Note: the PDK is modified. The flow below ran on IHP SG13G2 with a modified .lib file, in which the cells' delays, pin capacitances and power were randomly rescaled. The results are therefore not those of the original IHP SG13G2. The other PDK files (.lef, .gds, wire RC) are unchanged.

--- config.mk ---
export PLATFORM = ihp-sg13g2
export DESIGN_NAME = ac97_frame_tx
export DESIGN_NICKNAME = d
export VERILOG_FILES = /design/src/rtl/ac97_pkg.sv /design/src/rtl/ac97_frame_builder.sv /design/src/rtl/ac97_frame_tx.sv
export SDC_FILE = /design/constraint.sdc
export NUM_CORES = 1
export LEC_CHECK = 0
export BUFFER_PORTS_ARGS = -buffer_cell sg13g2_buf_2
export CAP_MARGIN = 20
export CORE_UTILIZATION = 55
export CTS_CLUSTER_SIZE = 6
export DETAILED_ROUTE_END_ITERATION = 10
export LIB_FILES = /design/modified/sg13g2_stdcell_typ_1p20V_25C.lib
export PLACE_DENSITY = 0.8
export SYNTH_ARGS = -nofsm -noshare
export SYNTH_HDL_FRONTEND = slang
export SYNTH_SLANG_ARGS = --single-unit
--- constraint.sdc ---
create_clock -name I_CLK -period 1.2 [get_ports I_CLK]
set_input_delay 0 -clock I_CLK [delete_from_list [all_inputs] [get_ports I_CLK]]
set_output_delay 0 -clock I_CLK [all_outputs]
set_load 0.01 [all_outputs]
--- src/rtl/ac97_pkg.sv ---
// ---------------------------------------------------------------------------
// ac97_pkg
// Shared constants and types for the AC'97 serial-out transmitter:
//   frame geometry, tag bit indices, slot MSB positions in the 256-bit frame
//   vector, and the packed types of the PCM and codec-command holding registers.
// Frame vector bit FRAME_BITS-1 is the first bit on the wire.
// ---------------------------------------------------------------------------
package ac97_pkg;

    localparam int FRAME_BITS = 256;
    localparam int TAG_BITS   = 16;
    localparam int SLOT_BITS  = 20;

    localparam int TAG_FRAME_VALID = 15;
    localparam int TAG_CMD_ADDR    = 14;
    localparam int TAG_CMD_DATA    = 13;
    localparam int TAG_PCM_L       = 12;
    localparam int TAG_PCM_R       = 11;

    // Tag bit k sits at frame bit TAG_LSB + k.
    localparam int TAG_LSB = FRAME_BITS - TAG_BITS;

    // MSB index (in the frame vector) of slot n, n = 1..12.
    function automatic int slot_msb(input int slot);
        return FRAME_BITS - 1 - TAG_BITS - (slot - 1) * SLOT_BITS;
    endfunction

    localparam int SLOT1_MSB = slot_msb(1);
    localparam int SLOT2_MSB = slot_msb(2);
    localparam int SLOT3_MSB = slot_msb(3);
    localparam int SLOT4_MSB = slot_msb(4);

    typedef struct packed {
        logic [SLOT_BITS-1:0] left;
        logic [SLOT_BITS-1:0] right;
    } pcm_pair_t;

    typedef struct packed {
        logic        write;
        logic [6:0]  addr;
        logic [15:0] data;
    } codec_cmd_t;

endpackage

--- src/rtl/ac97_frame_builder.sv ---
// ---------------------------------------------------------------------------
// ac97_frame_builder
// Purely combinational AC-link frame assembly. Keeps the slot layout apart
// from the shift/handshake sequencing in ac97_frame_tx.
// Ports:
//   pcm_pending_i  PCM holding register holds a pair for this frame
//   pcm_i          left/right sample pair
//   cmd_pending_i  command holding register holds a command for this frame
//   cmd_i          codec command (write flag, register index, write data)
//   frame_o        256-bit frame, bit 255 transmitted first
// Slots whose tag bit is clear are left all-zero.
// ---------------------------------------------------------------------------
import ac97_pkg::*;

module ac97_frame_builder (
    input  logic                  pcm_pending_i,
    input  pcm_pair_t             pcm_i,
    input  logic                  cmd_pending_i,
    input  codec_cmd_t            cmd_i,
    output logic [FRAME_BITS-1:0] frame_o
);

    always_comb begin
        frame_o = '0;
        frame_o[TAG_LSB + TAG_FRAME_VALID] = 1'b1;

        if (cmd_pending_i) begin
            frame_o[TAG_LSB + TAG_CMD_ADDR] = 1'b1;
            frame_o[TAG_LSB + TAG_CMD_DATA] = 1'b1;
            // Slot 1 bit 19 flags a read.
            frame_o[SLOT1_MSB -: SLOT_BITS] = {~cmd_i.write, cmd_i.addr, 12'h000};
            frame_o[SLOT2_MSB -: SLOT_BITS] = cmd_i.write ? {cmd_i.data, 4'h0} : '0;
        end

        if (pcm_pending_i) begin
            frame_o[TAG_LSB + TAG_PCM_L] = 1'b1;
            frame_o[TAG_LSB + TAG_PCM_R] = 1'b1;
            frame_o[SLOT3_MSB -: SLOT_BITS] = pcm_i.left;
            frame_o[SLOT4_MSB -: SLOT_BITS] = pcm_i.right;
        end
    end

endmodule

--- src/rtl/ac97_frame_tx.sv ---
// ---------------------------------------------------------------------------
// ac97_frame_tx
// AC'97 serial-out transmitter. Holds one PCM pair and one codec command,
// assembles a 256-bit frame on the load cycle (position 255) and shifts it
// out MSB-first on O_SDATA_OUT with O_SYNC high for the 16 tag bits.
// Ports:
//   I_CLK, I_RESET_L               BIT_CLK, async active-low reset
//   I_PCM_LEFT/RIGHT/VALID         PCM pair offer; O_PCM_READY = holding empty
//   I_CMD_VALID/WRITE/ADDR/DATA    codec command offer; O_CMD_READY = holding empty
//   O_SYNC, O_SDATA_OUT            AC-link outputs
//   O_STROBE                       one pulse per frame (position 0)
//   O_UNDERRUN                     pulses with O_STROBE when the frame had no PCM
// Build option: define AC97_CMD_SLOTS_EN to include the command path; without
// it O_CMD_READY is 0, the I_CMD_* inputs are ignored and slots 1/2 stay zero.
// ---------------------------------------------------------------------------
import ac97_pkg::*;

module ac97_frame_tx (
    input  logic        I_CLK,
    input  logic        I_RESET_L,
    input  logic [19:0] I_PCM_LEFT,
    input  logic [19:0] I_PCM_RIGHT,
    input  logic        I_PCM_VALID,
    output logic        O_PCM_READY,
    input  logic        I_CMD_VALID,
    input  logic        I_CMD_WRITE,
    input  logic [6:0]  I_CMD_ADDR,
    input  logic [15:0] I_CMD_DATA,
    output logic        O_CMD_READY,
    output logic        O_SYNC,
    output logic        O_SDATA_OUT,
    output logic        O_STROBE,
    output logic        O_UNDERRUN
);

    logic [7:0]            pos_q, pos_d;
    logic [FRAME_BITS-1:0] shift_q, shift_d;
    logic [FRAME_BITS-1:0] frame;
    logic                  load;
    logic                  sync_q, sync_d;
    logic                  strobe_q;
    logic                  underrun_q;

    logic                  pcm_full_q, pcm_full_d;
    pcm_pair_t             pcm_q, pcm_d;
    logic                  pcm_accept;

    logic                  cmd_pending;
    codec_cmd_t            cmd_hold;

    assign load  = (pos_q == 8'hFF);
    assign pos_d = pos_q + 8'd1;

    // SYNC covers positions 0..15 of the frame being shifted.
    assign sync_d  = (pos_d[7:4] == 4'h0);
    assign shift_d = load ? frame : {shift_q[FRAME_BITS-2:0], 1'b0};

    // A pair arriving into an empty holding register on the load cycle is
    // kept for the next frame; the full flag only drops when nothing arrives.
    assign pcm_accept = I_PCM_VALID & ~pcm_full_q;
    assign pcm_full_d = pcm_accept | (pcm_full_q & ~load);
    assign pcm_d      = pcm_accept ? '{left: I_PCM_LEFT, right: I_PCM_RIGHT} : pcm_q;

    always_ff @(posedge I_CLK or negedge I_RESET_L) begin
        if (!I_RESET_L) begin
            pos_q      <= 8'hFF;
            shift_q    <= '0;
            sync_q     <= 1'b0;
            strobe_q   <= 1'b0;
            underrun_q <= 1'b0;
            pcm_full_q <= 1'b0;
            pcm_q      <= '0;
        end else begin
            pos_q      <= pos_d;
            shift_q    <= shift_d;
            sync_q     <= sync_d;
            strobe_q   <= load;
            underrun_q <= load & ~pcm_full_q;
            pcm_full_q <= pcm_full_d;
            pcm_q      <= pcm_d;
        end
    end

`ifdef AC97_CMD_SLOTS_EN
    logic       cmd_full_q, cmd_full_d;
    codec_cmd_t cmd_q, cmd_d;
    logic       cmd_accept;

    assign cmd_accept = I_CMD_VALID & ~cmd_full_q;
    assign cmd_full_d = cmd_accept | (cmd_full_q & ~load);
    assign cmd_d      = cmd_accept ? '{write: I_CMD_WRITE, addr: I_CMD_ADDR, data: I_CMD_DATA}
                                   : cmd_q;

    always_ff @(posedge I_CLK or negedge I_RESET_L) begin
        if (!I_RESET_L) begin
            cmd_full_q <= 1'b0;
            cmd_q      <= '0;
        end else begin
            cmd_full_q <= cmd_full_d;
            cmd_q      <= cmd_d;
        end
    end

    assign cmd_pending = cmd_full_q;
    assign cmd_hold    = cmd_q;
    assign O_CMD_READY = ~cmd_full_q;
`else
    logic unused_cmd;

    assign unused_cmd  = ^{I_CMD_VALID, I_CMD_WRITE, I_CMD_ADDR, I_CMD_DATA};
    assign cmd_pending = 1'b0;
    assign cmd_hold    = '0;
    assign O_CMD_READY = 1'b0;
`endif

    ac97_frame_builder u_builder (
        .pcm_pending_i (pcm_full_q),
        .pcm_i         (pcm_q),
        .cmd_pending_i (cmd_pending),
        .cmd_i         (cmd_hold),
        .frame_o       (frame)
    );

    assign O_PCM_READY = ~pcm_full_q;
    assign O_SYNC      = sync_q;
    assign O_SDATA_OUT = shift_q[FRAME_BITS-1];
    assign O_STROBE    = strobe_q;
    assign O_UNDERRUN  = underrun_q;

endmodule

--- ihp-sg13g2_excerpts/config.mk ---
# Excerpt of ihp-sg13g2/config.mk
# A value set with ?= is a default, which the design's own settings replace.
export DONT_USE_CELLS += \
sg13g2_lgcp_1 \
sg13g2_sighold \
sg13g2_slgcp_1 \
sg13g2_dfrbp_2
export MIN_ROUTING_LAYER    ?= Metal2
export MAX_ROUTING_LAYER    ?= Metal5
--- ihp-sg13g2_excerpts/tech.lef ---
# Excerpt of ihp-sg13g2/lef/sg13g2_tech.lef
LAYER Metal1
  TYPE ROUTING ;
  DIRECTION HORIZONTAL ;
  PITCH 0.42 ;
  WIDTH 0.16 ;
END Metal1
LAYER Metal2
  TYPE ROUTING ;
  DIRECTION VERTICAL ;
  PITCH 0.48 ;
  WIDTH 0.20 ;
END Metal2
LAYER Metal3
  TYPE ROUTING ;
  DIRECTION HORIZONTAL ;
  PITCH 0.42 ;
  WIDTH 0.20 ;
END Metal3
LAYER Metal4
  TYPE ROUTING ;
  DIRECTION VERTICAL ;
  PITCH 0.48 ;
  WIDTH 0.20 ;
END Metal4
LAYER Metal5
  TYPE ROUTING ;
  DIRECTION HORIZONTAL ;
  PITCH 0.42 ;
  WIDTH 0.20 ;
END Metal5
# Excerpt of ihp-sg13g2/lef/sg13g2_stdcell.lef
SITE CoreSite
  CLASS CORE ;
  SIZE 0.48 BY 3.78 ;
END CoreSite
--- ihp-sg13g2_excerpts/setRC.tcl ---
# Excerpt of ihp-sg13g2/setRC.tcl
# kohm/um and pF/um, for estimates until the routed wires are extracted.
set_layer_rc -layer Metal2 -resistance 2.53519E-03 -capacitance 1.69121E-04
set_layer_rc -layer Metal3 -resistance 1.54329E-03 -capacitance 1.82832E-04
set_layer_rc -layer Metal4 -resistance 6.31424E-04 -capacitance 1.66454E-04
set_layer_rc -layer Metal5 -resistance 6.84051E-04 -capacitance 8.57431E-05
set_wire_rc -signal -resistance 2.07259E-03 -capacitance 1.73072E-04
set_wire_rc -clock -resistance 2.48603E-03 -capacitance 1.44812E-04
--- ihp-sg13g2_excerpts/modified/cells.lib ---
/* Modified .lib (not the original IHP SG13G2 values) */
/* An excerpt, not the whole library; the values are the modified ones that the flow read. It holds,
   for a selection of cell families, the type with the most instances after synthesis of the first
   run. It also covers part of the worst setup path after layout of the first run. Delay tables are
   given for some arcs of that path, cut to the rows and columns near its slews and loads. Of an
   arc's conditions, only those that set its delay on the path are kept. The other tables are
   samples, cut to their first index points. Other cells, attributes and tables are omitted. */
/* /design/modified/sg13g2_stdcell_typ_1p20V_25C.lib (modified) */
library (sg13g2_stdcell_typ_1p20V_25C) {
  delay_model : table_lookup;
  capacitive_load_unit (1,pf);
  leakage_power_unit : "1pW";
  time_unit : "1ns";
  voltage_unit : "1V";
  nom_voltage : 1.2;
  power_lut_template (POWER_7x7ds1) {
    variable_1 : input_transition_time;
    variable_2 : total_output_net_capacitance;
  }
  lu_table_template (TIMING_DELAY_7x7ds1) {
    variable_1 : input_net_transition;
    variable_2 : total_output_net_capacitance;
  }
  power_lut_template (passive_POWER_7x1ds1) {
    variable_1 : input_transition_time;
  }
  cell (sg13g2_a21oi_1) {
    area : 9.072;
    cell_leakage_power : 76.6996;
    pin (Y) {
      direction : "output";
      function : "!((A1*A2)+B1)";
      timing () {
        related_pin : "A1";
        timing_sense : negative_unate;
        timing_type : combinational;
        cell_rise (TIMING_DELAY_7x7ds1) {
          index_1 ("0.0186, 0.0966, 0.174");
          index_2 ("0.001, 0.0234");
          values ( \
            "0.0300225, 0.11437", \
            "0.0464946, 0.135144", \
            "0.0555114, 0.152609" \
          );
        }
      }
    }
    pin (A1) {
      direction : "input";
      capacitance : 0.00331531;
      rise_capacitance : 0.00328451;
      fall_capacitance : 0.00334611;
    }
    pin (A2) {
      direction : "input";
      capacitance : 0.00335444;
      rise_capacitance : 0.0034054;
      fall_capacitance : 0.00330348;
    }
    pin (B1) {
      direction : "input";
      capacitance : 0.00316612;
      rise_capacitance : 0.00324368;
      fall_capacitance : 0.00308857;
    }
  }
  cell (sg13g2_and2_1) {
    area : 9.072;
    cell_leakage_power : 64.6767;
    pin (X) {
      direction : "output";
      function : "(A*B)";
      timing () {
        related_pin : "A";
        timing_sense : positive_unate;
        timing_type : combinational;
        cell_rise (TIMING_DELAY_7x7ds1) {
          index_1 ("0.0186, 0.0966, 0.174");
          index_2 ("0.001, 0.0234");
          values ( \
            "0.0603307, 0.122925", \
            "0.0896234, 0.153103", \
            "0.108846, 0.173077" \
          );
        }
      }
      internal_power () {
        related_pin : "B";
        rise_power (POWER_7x7ds1) {
          index_1 ("0.0186, 0.0966, 0.174");
          index_2 ("0.001, 0.0234");
          values ( \
            "0.00794628, 0.00835555", \
            "0.00769558, 0.00806195", \
            "0.00764991, 0.00795531" \
          );
        }
      }
    }
    pin (A) {
      direction : "input";
      capacitance : 0.00361044;
      rise_capacitance : 0.00361301;
      fall_capacitance : 0.00360785;
    }
    pin (B) {
      direction : "input";
      capacitance : 0.00360129;
      rise_capacitance : 0.00367709;
      fall_capacitance : 0.00352549;
    }
  }
  cell (sg13g2_buf_1) {
    area : 7.2576;
    pin (X) {
      direction : "output";
      function : "A";
      timing () {
        related_pin : "A";
        timing_sense : positive_unate;
        timing_type : combinational;
        cell_rise (TIMING_DELAY_7x7ds1) {
          index_1 ("0.0966, 0.174, 0.3294");
          index_2 ("0.001, 0.0234, 0.039");
          values ( \
            "0.061401, 0.110429, 0.142727", \
            "0.0768031, 0.126376, 0.158614", \
            "0.0983519, 0.150001, 0.182178" \
          );
        }
      }
    }
    pin (A) {
      direction : "input";
      capacitance : 0.00353089;
      rise_capacitance : 0.00357666;
      fall_capacitance : 0.00348512;
    }
  }
  cell (sg13g2_buf_2) {
    area : 9.072;
    cell_leakage_power : 132.528;
    pin (X) {
      direction : "output";
      function : "A";
    }
    pin (A) {
      direction : "input";
      capacitance : 0.00408605;
      rise_capacitance : 0.00415428;
      fall_capacitance : 0.00401781;
    }
  }
  cell (sg13g2_dfrbpq_1) {
    area : 48.9888;
    cell_leakage_power : 188.891;
    pin (Q) {
      direction : "output";
      function : "IQ";
      timing () {
        related_pin : "CLK";
        timing_sense : non_unate;
        timing_type : rising_edge;
        cell_fall (TIMING_DELAY_7x7ds1) {
          index_1 ("0.0186, 0.0966");
          index_2 ("0.0234, 0.039");
          values ( \
            "0.115015, 0.134052", \
            "0.135769, 0.154882" \
          );
        }
      }
    }
    pin (CLK) {
      direction : "input";
      capacitance : 0.00318513;
      rise_capacitance : 0.00341475;
      fall_capacitance : 0.00291724;
      internal_power () {
        rise_power (passive_POWER_7x1ds1) {
          index_1 ("0.0186, 0.0966, 0.174");
          values ( \
            "0.00684902, 0.00660951, 0.00662588" \
          );
        }
      }
    }
    pin (D) {
      direction : "input";
      capacitance : 0.00163256;
      rise_capacitance : 0.00162096;
      fall_capacitance : 0.00164418;
    }
    pin (RESET_B) {
      direction : "input";
      capacitance : 0.00584966;
      rise_capacitance : 0.00586108;
      fall_capacitance : 0.00584014;
    }
    ff (IQ,IQN) {
      clear : "RESET_B'";
      clocked_on : "CLK";
      next_state : "D";
    }
  }
  cell (sg13g2_inv_1) {
    area : 5.4432;
    cell_leakage_power : 27.7214;
    pin (Y) {
      direction : "output";
      function : "!(A)";
      timing () {
        related_pin : "A";
        timing_sense : negative_unate;
        timing_type : combinational;
        cell_rise (TIMING_DELAY_7x7ds1) {
          index_1 ("0.0186, 0.0966, 0.174");
          index_2 ("0.001, 0.0234, 0.039");
          values ( \
            "0.0121332, 0.0500892, 0.0756008", \
            "0.0235017, 0.0751536, 0.101682", \
            "0.029181, 0.0950077, 0.12463" \
          );
        }
      }
    }
    pin (A) {
      direction : "input";
      capacitance : 0.00289612;
      rise_capacitance : 0.00294839;
      fall_capacitance : 0.00284387;
    }
  }
  cell (sg13g2_mux2_1) {
    area : 18.144;
    cell_leakage_power : 162.584;
    pin (X) {
      direction : "output";
      function : "(!S*A0)+(S*A1)";
      timing () {
        related_pin : "S";
        timing_sense : negative_unate;
        timing_type : combinational;
        when : "(A0 * !A1)";
        cell_fall (TIMING_DELAY_7x7ds1) {
          index_1 ("0.0186, 0.0966");
          index_2 ("0.001, 0.0234");
          values ( \
            "0.0803921, 0.118717", \
            "0.0997554, 0.138038" \
          );
        }
      }
      internal_power () {
        related_pin : "S";
        rise_power (POWER_7x7ds1) {
          index_1 ("0.0186, 0.0966");
          index_2 ("0.001, 0.0234, 0.039");
          values ( \
            "0.0084414, 0.00879535, 0.00882093", \
            "0.00835645, 0.00869246, 0.00874677" \
          );
        }
      }
    }
    pin (A0) {
      direction : "input";
      capacitance : 0.00375374;
      rise_capacitance : 0.00381106;
      fall_capacitance : 0.00369641;
    }
    pin (A1) {
      direction : "input";
      capacitance : 0.00389422;
      rise_capacitance : 0.00395132;
      fall_capacitance : 0.00383713;
    }
    pin (S) {
      direction : "input";
      capacitance : 0.00681792;
      rise_capacitance : 0.0068804;
      fall_capacitance : 0.00675544;
    }
  }
  cell (sg13g2_nand2b_1) {
    area : 9.072;
    cell_leakage_power : 72.0261;
    pin (Y) {
      direction : "output";
      function : "!(!A_N*B)";
      timing () {
        related_pin : "A_N";
        timing_sense : positive_unate;
        timing_type : combinational;
        cell_rise (TIMING_DELAY_7x7ds1) {
          index_1 ("0.0186, 0.0966");
          index_2 ("0.001, 0.0234, 0.039");
          values ( \
            "0.0380256, 0.085821, 0.117591", \
            "0.062372, 0.110584, 0.142491" \
          );
        }
      }
    }
    pin (A_N) {
      direction : "input";
      capacitance : 0.00233187;
      rise_capacitance : 0.00236298;
      fall_capacitance : 0.00230075;
    }
    pin (B) {
      direction : "input";
      capacitance : 0.00314638;
      rise_capacitance : 0.00326946;
      fall_capacitance : 0.00302332;
    }
  }
  cell (sg13g2_nor2b_1) {
    area : 9.072;
    pin (Y) {
      direction : "output";
      function : "!(A+!B_N)";
      timing () {
        related_pin : "A";
        timing_sense : negative_unate;
        timing_type : combinational;
        cell_rise (TIMING_DELAY_7x7ds1) {
          index_1 ("0.0186, 0.0966");
          index_2 ("0.0234, 0.039, 0.0648");
          values ( \
            "0.117662, 0.180779, 0.284626", \
            "0.142352, 0.20555, 0.309791" \
          );
        }
      }
    }
    pin (A) {
      direction : "input";
      capacitance : 0.00306965;
      rise_capacitance : 0.00314725;
      fall_capacitance : 0.00299206;
    }
    pin (B_N) {
      direction : "input";
      capacitance : 0.00237923;
      rise_capacitance : 0.00241094;
      fall_capacitance : 0.00234753;
    }
  }
  cell (sg13g2_nor4_1) {
    area : 10.8864;
    cell_leakage_power : 34.9166;
    pin (Y) {
      direction : "output";
      function : "!(A+B+C+D)";
    }
    pin (A) {
      direction : "input";
      capacitance : 0.00313609;
      rise_capacitance : 0.00310002;
      fall_capacitance : 0.00317214;
    }
    pin (B) {
      direction : "input";
      capacitance : 0.00315315;
      rise_capacitance : 0.00314356;
      fall_capacitance : 0.00316273;
    }
    pin (C) {
      direction : "input";
      capacitance : 0.00312095;
      rise_capacitance : 0.00313548;
      fall_capacitance : 0.0031064;
    }
    pin (D) {
      direction : "input";
      capacitance : 0.00297422;
      rise_capacitance : 0.00307068;
      fall_capacitance : 0.00287777;
    }
  }
  cell (sg13g2_o21ai_1) {
    area : 9.072;
    cell_leakage_power : 86.1152;
    pin (Y) {
      direction : "output";
      function : "!((A1+A2)*B1)";
      timing () {
        related_pin : "A1";
        timing_sense : negative_unate;
        timing_type : combinational;
        cell_rise (TIMING_DELAY_7x7ds1) {
          index_1 ("0.0186, 0.0966");
          index_2 ("0.001, 0.0234, 0.039");
          values ( \
            "0.0407733, 0.136412, 0.2019", \
            "0.0581625, 0.15618, 0.22184" \
          );
        }
      }
    }
    pin (A1) {
      direction : "input";
      capacitance : 0.00492246;
      rise_capacitance : 0.0050577;
      fall_capacitance : 0.00478722;
    }
    pin (A2) {
      direction : "input";
      capacitance : 0.00487728;
      rise_capacitance : 0.00515021;
      fall_capacitance : 0.00460434;
    }
    pin (B1) {
      direction : "input";
      capacitance : 0.00468606;
      rise_capacitance : 0.00481745;
      fall_capacitance : 0.00455467;
    }
  }
  cell (sg13g2_or4_1) {
    area : 14.5152;
    cell_leakage_power : 45.9203;
    pin (X) {
      direction : "output";
      function : "(A+B+C+D)";
      timing () {
        related_pin : "A";
        timing_sense : positive_unate;
        timing_type : combinational;
        cell_rise (TIMING_DELAY_7x7ds1) {
          index_1 ("0.0186, 0.0966, 0.174");
          index_2 ("0.001, 0.0234");
          values ( \
            "0.052689, 0.107009", \
            "0.0862914, 0.140492", \
            "0.109511, 0.164675" \
          );
        }
      }
    }
    pin (A) {
      direction : "input";
      capacitance : 0.00263961;
      rise_capacitance : 0.00265304;
      fall_capacitance : 0.00262617;
    }
    pin (B) {
      direction : "input";
      capacitance : 0.00254709;
      rise_capacitance : 0.0025829;
      fall_capacitance : 0.0025113;
    }
    pin (C) {
      direction : "input";
      capacitance : 0.00251368;
      rise_capacitance : 0.00256568;
      fall_capacitance : 0.00246169;
    }
    pin (D) {
      direction : "input";
      capacitance : 0.00242994;
      rise_capacitance : 0.0025363;
      fall_capacitance : 0.00232357;
    }
  }
  cell (sg13g2_tielo) {
    area : 7.2576;
    cell_leakage_power : 21.9822;
    pin (L_LO) {
      direction : "output";
      function : "0";
    }
  }
  cell (sg13g2_xor2_1) {
    area : 14.5152;
    cell_leakage_power : 79.4713;
    pin (X) {
      direction : "output";
      function : "(A^B)";
      timing () {
        related_pin : "A";
        timing_sense : non_unate;
        timing_type : combinational;
        cell_rise (TIMING_DELAY_7x7ds1) {
          index_1 ("0.0186, 0.0966");
          index_2 ("0.001, 0.0234, 0.039");
          values ( \
            "0.0557899, 0.181134, 0.266981", \
            "0.0829726, 0.212579, 0.298706" \
          );
        }
      }
    }
    pin (A) {
      direction : "input";
      capacitance : 0.00723904;
      rise_capacitance : 0.0073252;
      fall_capacitance : 0.00715287;
    }
    pin (B) {
      direction : "input";
      capacitance : 0.00647087;
      rise_capacitance : 0.00657313;
      fall_capacitance : 0.00636861;
    }
  }
}
Results with the modified .lib:
# Cells and area after synthesis of the first run, for the excerpt's cell types
# synth_cell_usage
cell_type,count,total_area_um2
dfrbpq_1,148,7250.3
and2_1,92,834.6
mux2_1,81,1469.7
buf_2,8,72.6
buf_1,6,43.5
xor2_1,3,43.5
nand2b_1,3,27.2
o21ai_1,3,27.2
nor4_1,2,21.8
inv_1,2,10.9
or4_1,1,14.5
a21oi_1,1,9.1
nor2b_1,1,9.1
tielo,1,7.3
other types (10),18,284.9
all cells,370,10126.2

# Slew, load and delay along the final worst setup path of the first run
# Loads are pin plus wire capacitance. Wire resistance can move a delay away from a plain table lookup.
# layout_path_start
path_type,flip-flop to flip-flop
launch_clock_arrival_ns,0.3560
# layout_path_arcs
cell_type,arc,edge_in_out,input_wire_delay_ns,in_slew_ns,load_cap_pF,cell_delay_ns
dfrbpq_1,CLK to Q,rise to fall,0.0000,0.0284,0.0267,0.1215
nor2b_1,A to Y,fall to rise,0.0004,0.0483,0.0424,0.2038
buf_1,A to X,rise to rise,0.0003,0.2502,0.0252,0.1415
mux2_1,S to X,rise to fall,0.0004,0.0815,0.0054,0.1035
dlygate4sd3_1,A to X,fall to fall,0.0000,0.0236,0.0056,0.2794
# layout_capture
t_arrival_ns,1.2067
required_ns,1.4925
slack_ns,0.2858

Results with the modified .lib:
==> results of run 1 <==
[metal layers]
layer	vias up	global-route usage (%)	share of wire, %	routed length (µm)
Metal3	9	10.9	43	5970
Metal1	1736	-	-	-
Metal5	-	0	0	0
Metal4	0	0	0.21	29
Metal2	1432	17.4	57	7910
[cell usage in the layout, fill, tap and decap left out]
cell | Yosys | final
a21oi_1 | 1 | 1
and2_1 | 92 | 92
and3_1 | 1 | 1
buf_1 | 6 | 68
buf_2 | 8 | 50
buf_4 | 1 | 33
buf_8 | 6 | 17
dfrbpq_1 | 148 | 148
dlygate4sd3_1 | 0 | 46
inv_1 | 2 | 2
inv_4 | 1 | 1
mux2_1 | 81 | 81
nand2_2 | 1 | 1
nand2b_1 | 3 | 3
nand4_1 | 1 | 1
nor2_1 | 2 | 2
nor2b_1 | 1 | 1
nor3_1 | 2 | 2
nor4_1 | 2 | 2
nor4_2 | 1 | 1
o21ai_1 | 3 | 3
or4_1 | 1 | 1
tielo | 1 | 1
xnor2_1 | 2 | 2
xor2_1 | 3 | 3
[path summary, 6_finish.rpt]
check,end,slack (ps)
hold / removal,pcm_q[26],30
max in group asynchronous,shift_q[235],680
min in group asynchronous,pcm_q[8],70
setup / recovery,pcm_q[38],290
setup reg to reg,pcm_q[38],290
hold reg to reg,shift_q[249],160
[worst max-delay path, stage by stage, from the launching register on]
cell and delay, ps:
dfrbpq_1 120, nor2b_1 200, buf_1 140, mux2_1 100, dlygate4sd3_1 280
[sequential cells by signal, indices dropped and copies added (netlist names)]
name and cells:
O_SYNC 1, pcm_q 40, O_UNDERRUN 1, pos_q 8
shift_q 96, O_STROBE 1, pcm_full_q 1
[stage by stage]
step	hold WS [ps]	area (µm²)	cells
6_report	26.2	12400	563
5_1_grt	0.401	12400	563
4_1_cts	6.41	12400	562
3_5_place_dp	116	10700	456
3_3_place_gp	115	10700	456
2_1_floorplan	53.4	10100	370
[cells in the mapped netlist, drive strengths merged, types with 2 or more instances]
cell type	count
and2	92
buf	21
dfrbpq	148
inv	3
mux2	81
nand2b	3
nor2	2
nor3	2
nor4	3
o21ai	3
xnor2	2
xor2	3
[cell type report]
cell class              count  share of cell area, %
flip-flops and latches    148                   58.3
multi-input cells         197                   20.7
clock buffers              61                   7.59
tie cells                   1                 0.0584
repair buffers            153                   13.1
inverters                   3                  0.175
[cell families after synthesis]
| logic type | count (synthesis) | synth area share, % |
|---|---|---|
| multiplexers | 81 | 14.5 |
| other | 1 | 0.0717 |
| flip-flops | 148 | 71.6 |
| AO/OA/AOI/OAI | 4 | 0.358 |
| XOR/XNOR | 5 | 0.717 |
| buffers and inverters | 24 | 2.90 |
| AND/OR/NAND/NOR | 107 | 9.84 |
[power by group]
group | total [mW] | switching (mW) | internal, mW
Sequential | 4.37 | 0.0851 | 4.29
Clock | 3.22 | 1.61 | 1.62
Combinational | 0.434 | 0.173 | 0.260
Total | 8.03 | 1.86 | 6.16
==> key figures, run 1 <==
Synth
  • Synth warn: 1
  • Sequential share of the synthesized area: 71.6%
  • Net Count, Synth: 438
  • Post-synth cell types: 24
  • Largest area contributor in the netlist: dfrbpq_1
  • Post-Syn Area: 10100 µm²
  • Top cell type's share of synthesized area: 71.6%
  • Syn Inst Count: 370
  • Flops & latches, synth: 148
  • Syn_area_per_cell: 27.4 µm²
  • Ys flop type: dfrbpq_1
  • Ranking of synthesized cells by area: dfrbpq_1 (72%), mux2_1 (15%), and2_1 (8.2%), buf_8 (1.4%), buf_2 (0.72%)

Drt
  • Final WL: 13900 µm
  • Post-route DRC violation count: 0
  • Post-DRT Antenna Nets: 0
  • Initial detailed-routing violation count: 99
  • DR pass1 iterations: 4
  • Wire per inst: 24.7 µm
  • Total number of vias: 3177
  • Vias per cell: 5.64

Finish
  • Antenna cells: 0
  • Register area: 7250 µm²
  • Area Growth Syn to Fin: 22.8%
  • Nets@finish: 621
  • Number of fill cells in the layout: 729
  • Final Util: 69.4%
  • Footprint of the multi-input gates: 2570 µm²
  • Share of layout cells above drive strength 1: 18.3%

Min path
  • Hold Path Class: primary input to register
  • Worst Hold Launch: I_PCM_LEFT[6]
  • Hold path depth: 3

Die
  • Die height: 171 µm
  • Starting Density: 56.5%
  • Core Box Area: 17900 µm²
  • Die Span X: 171 µm
  • Die ar.: 29100 µm²
  • FP Rows: 35
  • Num ports: 74
  • Tap cells: 0

STA
  • Setup violations, final: 0
  • Min Tclk post-route: 914 ps
  • Clock Skew: 6.76 ps
  • Final hold violation count: 0
  • Tcrit/Tclk final: 76.2%
  • Final setup TNS: 0 ps
  • Slew Limit Headroom: 90.0%
  • Final WS setup: 286 ps
  • Worst-Margin Slew: 250 ps
  • RSZ-0062 raised after global routing: false
  • Max-slew violations: 0
  • Max Freq: 1090 MHz
  • Pins over their fanout limit: 1

Critical path
  • CP startpoint kind: register
  • Worst r2r src: pcm_full_q
  • Worst Setup End Kind: register
  • Arrival @ worst endpoint: 1210 ps
  • Required time worst endpoint: 1490 ps
  • Max FO, Critical Path: 6
  • Crit path from: pcm_full_q
  • Cells on worst reg2reg path: 4
  • Setup CP Type: register to register

Global routing
  • First-pass GRT wire length: 22800 µm
  • Global route total overflow: 0
  • Initial antenna violation count: 0
  • Total track usage: 6.90%
  • Vias in the first global route: 3591
  • Pin count of the biggest net entering global routing: 17

Power and ir drop
  • PwrDens: 646 nW/µm²
  • Max VDD drop: 3690 µV
  • Tot Pwr: 8.03 mW
  • Leakage: 195 nW

Clocking
  • Hold buffers post-CTS: 45
  • Clk sink count: 148
  • CTS tree: built
  • Deepest clock path buffer count: 3
  • Worst-Skew Late Latency: 360 ps
  • H-tree depth: 5
  • CTS clk-pin slew, worst paths: 30 ps
  • Root Buffer: buf_4
  • CTS Buf Count: 49
  • Post-CTS Setup Inserts: 0
  • Post_cts resized: 0

Placed design
  • DPL Wire Length: 8870 µm
  • IO buf count: 47
  • Dpl ws: 335 ps
  • GP Congestion: 0.501

Job
  • Max Cap Viol: 0

Outcome
  • Status: finished, violations left
  • Failing checks: max-fanout violations
(Power assumes the default switching activity.)
==> inputs of run 2 (changes only) <==
- ABC_AREA: not set -> 1
- CORE_UTILIZATION: 55 -> 51
- PLACE_DENSITY: 0.8 -> 0.78
- clock period: 1.2 -> 0.8 ns (I/O delays scaled with it)
Results with the modified .lib:
==> run 2 against run 1 <==
Against the previous run:
- the run ends with max-fanout violations, negative setup slack unresolved
- clock power grew to 2.5 times the previous value
- critical endpoint is now shift_q[174]
- global-route usage is 1.7 points higher
- register-to-register slack worse by 320 ps
==> key figures, run 2 <==
Outcome
  • Status: finished, violations left
  • Failing checks: max-fanout violations, negative setup slack

Min path
  • Hold Path Class: primary input to register
  • Hold path depth: 5 (+2)

Clocking
  • CTS Buf Count: 49 (unchanged)
  • Deepest clock path buffer count: 3 (unchanged)
  • Root Buffer: buf_8
  • CTS tree: built
  • Worst-Skew Late Latency: 320 ps (-40 ps)
  • Clk sink count: 148 (unchanged)
  • CTS clk-pin slew, worst paths: 20 ps (about the same)
  • H-tree depth: 5 (unchanged)

Die
  • Die Span X: 176 µm (+3.0%)
  • Starting Density: 53.1% (-3.5 points)
  • Die height: 176 µm (+3.0%)
  • Num ports: 74 (unchanged)
  • FP Rows: 36 (+2.9%)
  • Core Box Area: 19100 µm² (+6.5%)
  • Die ar.: 30900 µm² (+6.2%)
  • Tap cells: 0 (unchanged)

Drt
  • Post-route DRC violation count: 0 (unchanged)
  • Post-DRT Antenna Nets: 0 (unchanged)
  • Final WL: 22000 µm (+59%)
  • Initial detailed-routing violation count: 283 (+190%)
  • DR pass1 iterations: 5 (+1)
  • Total number of vias: 4220 (+33%)
  • Vias per cell: 6.53 (+16%)
  • Wire per inst: 34.1 µm (+38%)

Finish
  • Area Growth Syn to Fin: 38.3%
  • Max reg flops: 96 (unchanged)
  • Number of fill cells in the layout: 634 (-13%)
  • Biggest register: shift_q
  • Most frequent cells in the layout: dfrbpq_1 (147), buf_2 (63), nand2_1 (56), buf_1 (55), nor2b_1 (53)
  • Nets@finish: 704 (+13%)
  • Final Util: 73.4% (+4.0 points)
  • Biggest regs: shift_q (96), pcm_q (40), pos_q (8)
  • Post-route insts no fill: 646 (+15%)
  • Antenna cells: 0 (unchanged)
  • Share of layout cells above drive strength 1: 28.2% (+9.9 points)
  • Most common cell after layout, fill and taps aside: dfrbpq_1

STA
  • Min Tclk post-route: 832 ps (-82.7 ps)
  • Worst-Margin Slew: 215 ps (-34.9 ps)
  • Slew Limit Headroom: 91.4% (+1.4 points)
  • RSZ-0062 raised after global routing: true
  • Max Freq: 1200 MHz (+9.9%)
  • Final hold violation count: 0 (unchanged)
  • Clock Skew: 17.1 ps (+10.3 ps)
  • Final WS setup: -31.6 ps (-317 ps)
  • Setup violations, final: 22 (+22)
  • Tcrit/Tclk final: 104% (+28 points)
  • Max-slew violations: 0 (unchanged)
  • Pins over their fanout limit: 1 (unchanged)

Synth
  • Largest area contributor in the netlist: dfrbpq_1
  • Syn_area_per_cell: 23.4 µm² (-14%)
  • Sequential share of the synthesized area: 71.6% (about the same)
  • Top cell type's share of synthesized area: 71.6% (about the same)
  • Post-Syn Area: 10100 µm² (about the same)
  • Ranking of synthesized cells by area: dfrbpq_1 (72%), mux2_1 (7.0%), nand2_1 (6.4%), nor2b_1 (4.8%), nand4_1 (4.3%)
  • Most common cell in the netlist: dfrbpq_1
  • Post-synth cell types: 20 (-17%)
  • Simple-gate portion of the synthesized area: 16.4% (+6.6 points)
  • Post-synthesis xor/xnor area fraction: 0.287% (-0.43 points)
  • Net Count, Synth: 500 (+14%)
  • Ys flop type: dfrbpq_1
  • Flops & latches, synth: 148 (unchanged)
  • Compound-Gate Fraction of Synth Area: 0.538% (+0.18 points)
  • Syn Inst Count: 432 (+17%)
  • Main combinational cell family by area after synthesis: simple AND/OR/NAND/NOR gates
  • Synth warn: 1 (unchanged)
  • Post-synthesis mux area share: 6.99% (-7.5 points)
  • List of most frequent post-synthesis cells: dfrbpq_1 (148), nand2_1 (89), nor2b_1 (54), nand4_1 (40), mux2_1 (39)

Job
  • Max Cap Viol: 0 (unchanged)

Critical path
  • Cells on worst reg2reg path: 9 (+5)
  • Required time worst endpoint: 1040 ps (-450 ps)
  • Worst Setup End Kind: register
  • Max FO, Critical Path: 8 (+2)
  • Setup CP Type: register to register
  • CP startpoint kind: register
  • Arrival @ worst endpoint: 1070 ps (-140 ps)

Placed design
  • GP Congestion: 0.505 (+0.76%)
  • IO buf count: 47 (unchanged)
  • Number of placed instances, taps included: 526 (+15%)
  • DPL Wire Length: 10100 µm (+14%)
  • Dpl ws: -38.4 ps (-373 ps)

Power and ir drop
  • Leakage: 224 nW (+15%)
  • Max VDD drop: 12600 µV (+240%)
  • Tot Pwr: 16.4 mW (+100%)
  • PwrDens: 1170 nW/µm² (+81%)

Global routing
  • Pin count of the biggest net entering global routing: 17 (unchanged)
  • First-pass GRT wire length: 30300 µm (+32%)
  • Total track usage: 8.64% (+1.7 points)
  • Initial antenna violation count: 0 (unchanged)
  • Vias in the first global route: 4152 (+16%)
  • Global route total overflow: 0 (unchanged)
-- run 2: cell types whose count changed in the layout (fill, tap and decap cells not counted), sizes merged, moves of 2 or more --
cell / before / now
and2: 92 / 0
nor4: 3 / 0
nor2: 2 / 5
nand2: 1 / 89
xor2: 3 / 0
nor2b: 1 / 54
nand4: 1 / 40
buf: 168 / 190
dlygate4sd3: 46 / 52
mux2: 81 / 39
o21ai: 3 / 1
inv: 3 / 15
a21oi: 1 / 5
-- run 2: final timing paths --
path | start | end | slack (ps)
setup / recovery | pos_q[1] | shift_q[174] | -30
hold / removal | I_PCM_VALID | pcm_full_q | 60
setup reg to reg | pos_q[1] | shift_q[174] | -30
hold reg to reg | shift_q[232] | shift_q[233] | 140
max in group asynchronous | I_RESET_L | shift_q[226] | 150
min in group asynchronous | I_RESET_L | shift_q[188] | 210
-- run 2: where the power goes --
group | switching (mW) | total [mW] | internal (mW)
Clock | 3.45 | 8.16 | 4.71
Sequential | 0.355 | 7.13 | 6.78
Combinational | 0.444 | 1.08 | 0.640
Total | 4.25 | 16.4 | 12.1
-- run 2: logic make-up (layout without fill, tap and decap cells) --
group,Yosys count,after routing
simple gates,193,193
flops,148,148
buf+inv,43,257
mux,39,39
compound gates,6,6
xor+xnor,2,2
other cells,1,1
-- run 2: critical path, stage by stage, from the launching register on --
cell,delay (ps)
dfrbpq_2,100
nor2_2,40
nand4_1,120
nor3_2,140
nand2_2,90
buf_8,90
buf_16,60
buf_16,50
nand2_2,20
nand2_1,60
-- run 2: area by class of cell --
cell class	instances	area, µm²	area share, %
multi-input cells	240	2600	18.6
clock buffers	61	1590	11.4
tie cells	1	7.26	0.0518
flip-flops and latches	148	7250	51.8
inverters	15	107	0.765
repair buffers	181	2440	17.5
-- run 2: per-stage QoR --
step	hold WS, ps	setup TNS [ps]	area [µm²]
floorplan	53.4	0	10100
global placement	117	0	11000
detailed placement	116	-195	11000
CTS	32.5	-555	13700
global route	38.0	-5310	14000
finish	57.4	-224	14000
-- run 2: repair_timing --
| action | 4_1_cts | 5_1_grt |
|---|---|---|
| hold buffers | 52 | 0 |
| gates resized for setup | 31 | 46 |
| cloned | 0 | 0 |
| endpoints found under the setup margin | 43 | 111 |
| endpoints found under the hold margin | 65 | 0 |
| pin swaps | 11 | 13 |
| setup buffers | 4 | 4 |
-- run 2: per-layer routing --
| metal | global-route usage, % | up-vias | routed length [µm] |
|---|---|---|---|
| Metal5 | 0 | - | 12 |
| Metal4 | 0.146 | 2 | 1520 |
| Metal3 | 10.9 | 209 | 7870 |
| Metal2 | 25.3 | 2037 | 12600 |
| Metal1 | - | 1972 | - |
==> inputs of run 3 (changes only) <==
- CORE_ASPECT_RATIO: not set -> 1.25
- GPL_TIMING_DRIVEN: not set -> 0
- PLACE_DENSITY: 0.78 -> not set
- PLACE_DENSITY_LB_ADDON: not set -> 0.1
Results with the modified .lib:
==> run 3 against run 2 <==
Against the previous run:
- the flow still finishes with violations (max-fanout violations, negative setup slack)
- utilization increased by 0.15 points
- clock-buffer cell count unchanged
- combinational power decreased by 25%
- non-clock buffer count increased by 7
- via count decreased by 14%
- critical path type unchanged
- critical endpoint is now shift_q[160]
- largest cell class unchanged
- highest routed layer is now Metal4
==> key figures, run 3 (same netlist as run 2, synthesis figures left out) <==
STA
  • Slew Limit Headroom: 92.3% (+0.89 points)
  • Tcrit/Tclk final: 105% (+0.81 points)
  • Pins over their fanout limit: 1 (unchanged)
  • Setup violations, final: 18 (-18%)
  • Min Tclk post-route: 838 ps (+6.52 ps)
  • RSZ-0062 raised after global routing: true
  • Final WS setup: -38.1 ps (-6.52 ps)
  • Final setup TNS: -168 ps (+56.4 ps)
  • Max Freq: 1190 MHz (-0.78%)
  • Final hold violation count: 0 (unchanged)
  • Clock Skew: 14.9 ps (-2.21 ps)
  • Worst-Margin Slew: 193 ps (-22.2 ps)
  • Max-slew violations: 0 (unchanged)

Clocking
  • Worst-Skew Late Latency: 320 ps (about the same)
  • Clk sink count: 148 (unchanged)
  • CTS tree: built
  • H-tree depth: 5 (unchanged)
  • Root Buffer: buf_8
  • Deepest clock path buffer count: 3 (unchanged)
  • CTS Buf Count: 49 (unchanged)
  • CTS clk-pin slew, worst paths: 20 ps (about the same)

Power and ir drop
  • Combinational power share: 5.2% (-1.4 points)
  • Flop pwr share: 44.8% (+1.2 points)
  • Clk network pwr share: 50.1% (+0.3 points)
  • Internal: 12.0 mW (-1.2%)
  • Max VDD drop: 31500 µV (+150%)
  • Tot Pwr: 15.8 mW (-3.6%)
  • Leakage: 226 nW (+0.57%)
  • Psw: 3.81 mW (-10%)
  • PwrDens: 1110 nW/µm² (-5.5%)
  • Sw frac: 24.1% (-1.8 points)

Global routing
  • Initial antenna violation count: 0 (unchanged)
  • Vias in the first global route: 3955 (-4.7%)
  • Total track usage: 7.24% (-1.4 points)
  • First-pass GRT wire length: 25500 µm (-16%)
  • Pin count of the biggest net entering global routing: 17 (unchanged)
  • Global route total overflow: 0 (unchanged)

Finish
  • Share of layout cells above drive strength 1: 29.4% (+1.2 points)
  • Biggest register: shift_q
  • Most common cell after layout, fill and taps aside: dfrbpq_1
  • Area Growth Syn to Fin: 41.1%
  • Post-route insts no fill: 653 (+1.1%)
  • Most frequent cells in the layout: dfrbpq_1 (146), nand2_1 (71), buf_1 (68), buf_2 (56), dlygate4sd3_1 (43)
  • Antenna cells: 0 (unchanged)
  • Max reg flops: 96 (unchanged)
  • Biggest regs: shift_q (96), pcm_q (40), pos_q (8)
  • Nets@finish: 711 (+0.99%)

Drt
  • Post-DRT Antenna Nets: 0 (unchanged)
  • Total number of vias: 3619 (-14%)
  • Wire per inst: 24.7 µm (-28%)
  • Vias per cell: 5.54 (-15%)
  • DR pass1 iterations: 4 (-1)
  • Final WL: 16100 µm (-27%)
  • Initial detailed-routing violation count: 131 (-54%)
  • Post-route DRC violation count: 0 (unchanged)

Job
  • Max Cap Viol: 0 (unchanged)

Critical path
  • Crit path from: pos_q[0]
  • Setup CP Type: register to register
  • Worst path slowest cell: dfrbpq_2
  • Arrival @ worst endpoint: 1090 ps (+20 ps)
  • Critical Path, Cell by Cell: nor2_2 -> nand4_1 -> buf_2 -> nor3_2 -> nand2_1 -> buf_4 -> buf_16 -> buf_16 -> buf_16 -> buf_4 -> nor3_2
  • Worst r2r src: pos_q[0]
  • Top delay family on crit path: buffers and inverters
  • Required time worst endpoint: 1050 ps (about the same)
  • Top cell by count, worst path: buf_16
  • Worst Setup End Kind: register
  • CP startpoint kind: register
  • Max FO, Critical Path: 8 (unchanged)
  • Worst Path Buf+Inv: 6 (+3)
  • Slowest stage delay, CP: 100 ps (-40 ps)

Die
  • Starting Density: 52.1% (-0.94 points)
  • FP Rows: 41 (+14%)
  • Die ar.: 31000 µm² (+0.20%)
  • Die height: 193 µm (+9.5%)
  • Tap cells: 0 (unchanged)
  • Die Span X: 161 µm (-8.5%)
  • Core Box Area: 19400 µm² (+1.8%)
  • Num ports: 74 (unchanged)

Placed design
  • Dpl ws: -628 ps (-590 ps)
  • DPL Wire Length: 10400 µm (+2.9%)
  • Number of placed instances, taps included: 531 (+0.95%)
  • IO buf count: 47 (unchanged)
  • GP Congestion: 0.492 (-2.7%)

Outcome
  • Status: finished, violations left
  • Failing checks: max-fanout violations, negative setup slack

Min path
  • Hold Path Class: primary input to async pin
## run 3: cell types whose count changed in the layout (fill, tap and decap cells not counted), moves of 8 or more
| cell | before | now |
|---|---|---|
| nor2b_1 | 53 | 27 |
| buf_1 | 55 | 68 |
| buf_16 | 25 | 33 |
| nand2_2 | 33 | 18 |
| dlygate4sd3_1 | 52 | 43 |
| nand2_1 | 56 | 71 |
| nor2b_2 | 1 | 27 |
## run 3: worst min-delay path: cells and delay by family
kind     cells  cell delay, ps
buf+inv      3             320
## run 3: final cells by class
class | instances | area, µm²
Buffer | 26 | 510
Sequential cell | 148 | 7250
Clock buffer | 61 | 1590
Timing Repair Buffer | 162 | 2170
Inverter | 15 | 114
Multi-Input combinational cell | 240 | 2630
Fill cell | 730 | 5130
Tie cell | 1 | 7.26
## run 3: worst paths after layout
check | to | slack [ps] | depth (start not counted)
worst min register to register | shift_q[203] | 140 | 1
max in group asynchronous | pcm_q[23] | 300 | 5
worst max-delay path | shift_q[160] | -40 | 11
worst max register to register | shift_q[160] | -40 | 11
min in group I_CLK | pcm_q[11] | 60 | 3
worst min-delay path | shift_q[168] | 60 | 3
## run 3: power groups by stage
stage / Sequential (mW) / Clock [mW] / Combinational (mW)
3_5_place_dp: 7.11 / 0 / 0.682
5_1_grt: 7.13 / 8.33 / 0.878
2_1_floorplan: 7.01 / 0 / 0.425
6_report: 7.07 / 7.90 / 0.813
4_1_cts: 7.08 / 7.98 / 0.806
3_3_place_gp: 7.11 / 0 / 0.616
## run 3: layer usage
| metal | track usage (%) | vias to the layer above | routed length (µm) |
|---|---|---|---|
| Metal2 | 19.7 | 1593 | 9620 |
| Metal4 | 0 | 0 | 191 |
| Metal5 | 0 | - | 0 |
| Metal1 | - | 1988 | - |
| Metal3 | 10.4 | 38 | 6300 |
## run 3: what timing repair did
action / 4_1_cts / 5_1_grt
pin swaps: 3 / 7
hold endpoints to repair: 40 / 8
endpoints found under the setup margin: 131 / 115
gates resized for setup: 59 / 83
setup buffers: 19 / 9
hold buffers: 42 / 1
cloned: 0 / 0
## run 3: metrics by stage
stage	hold WS (ps)	cell area [µm²]	util [%]
finish	64.5	14300	73.6
detailed placement	117	10900	56.3
global route	16.6	14300	73.6
CTS	27.3	13600	70.1
floorplan	53.4	10100	-
global placement	114	10500	54.3
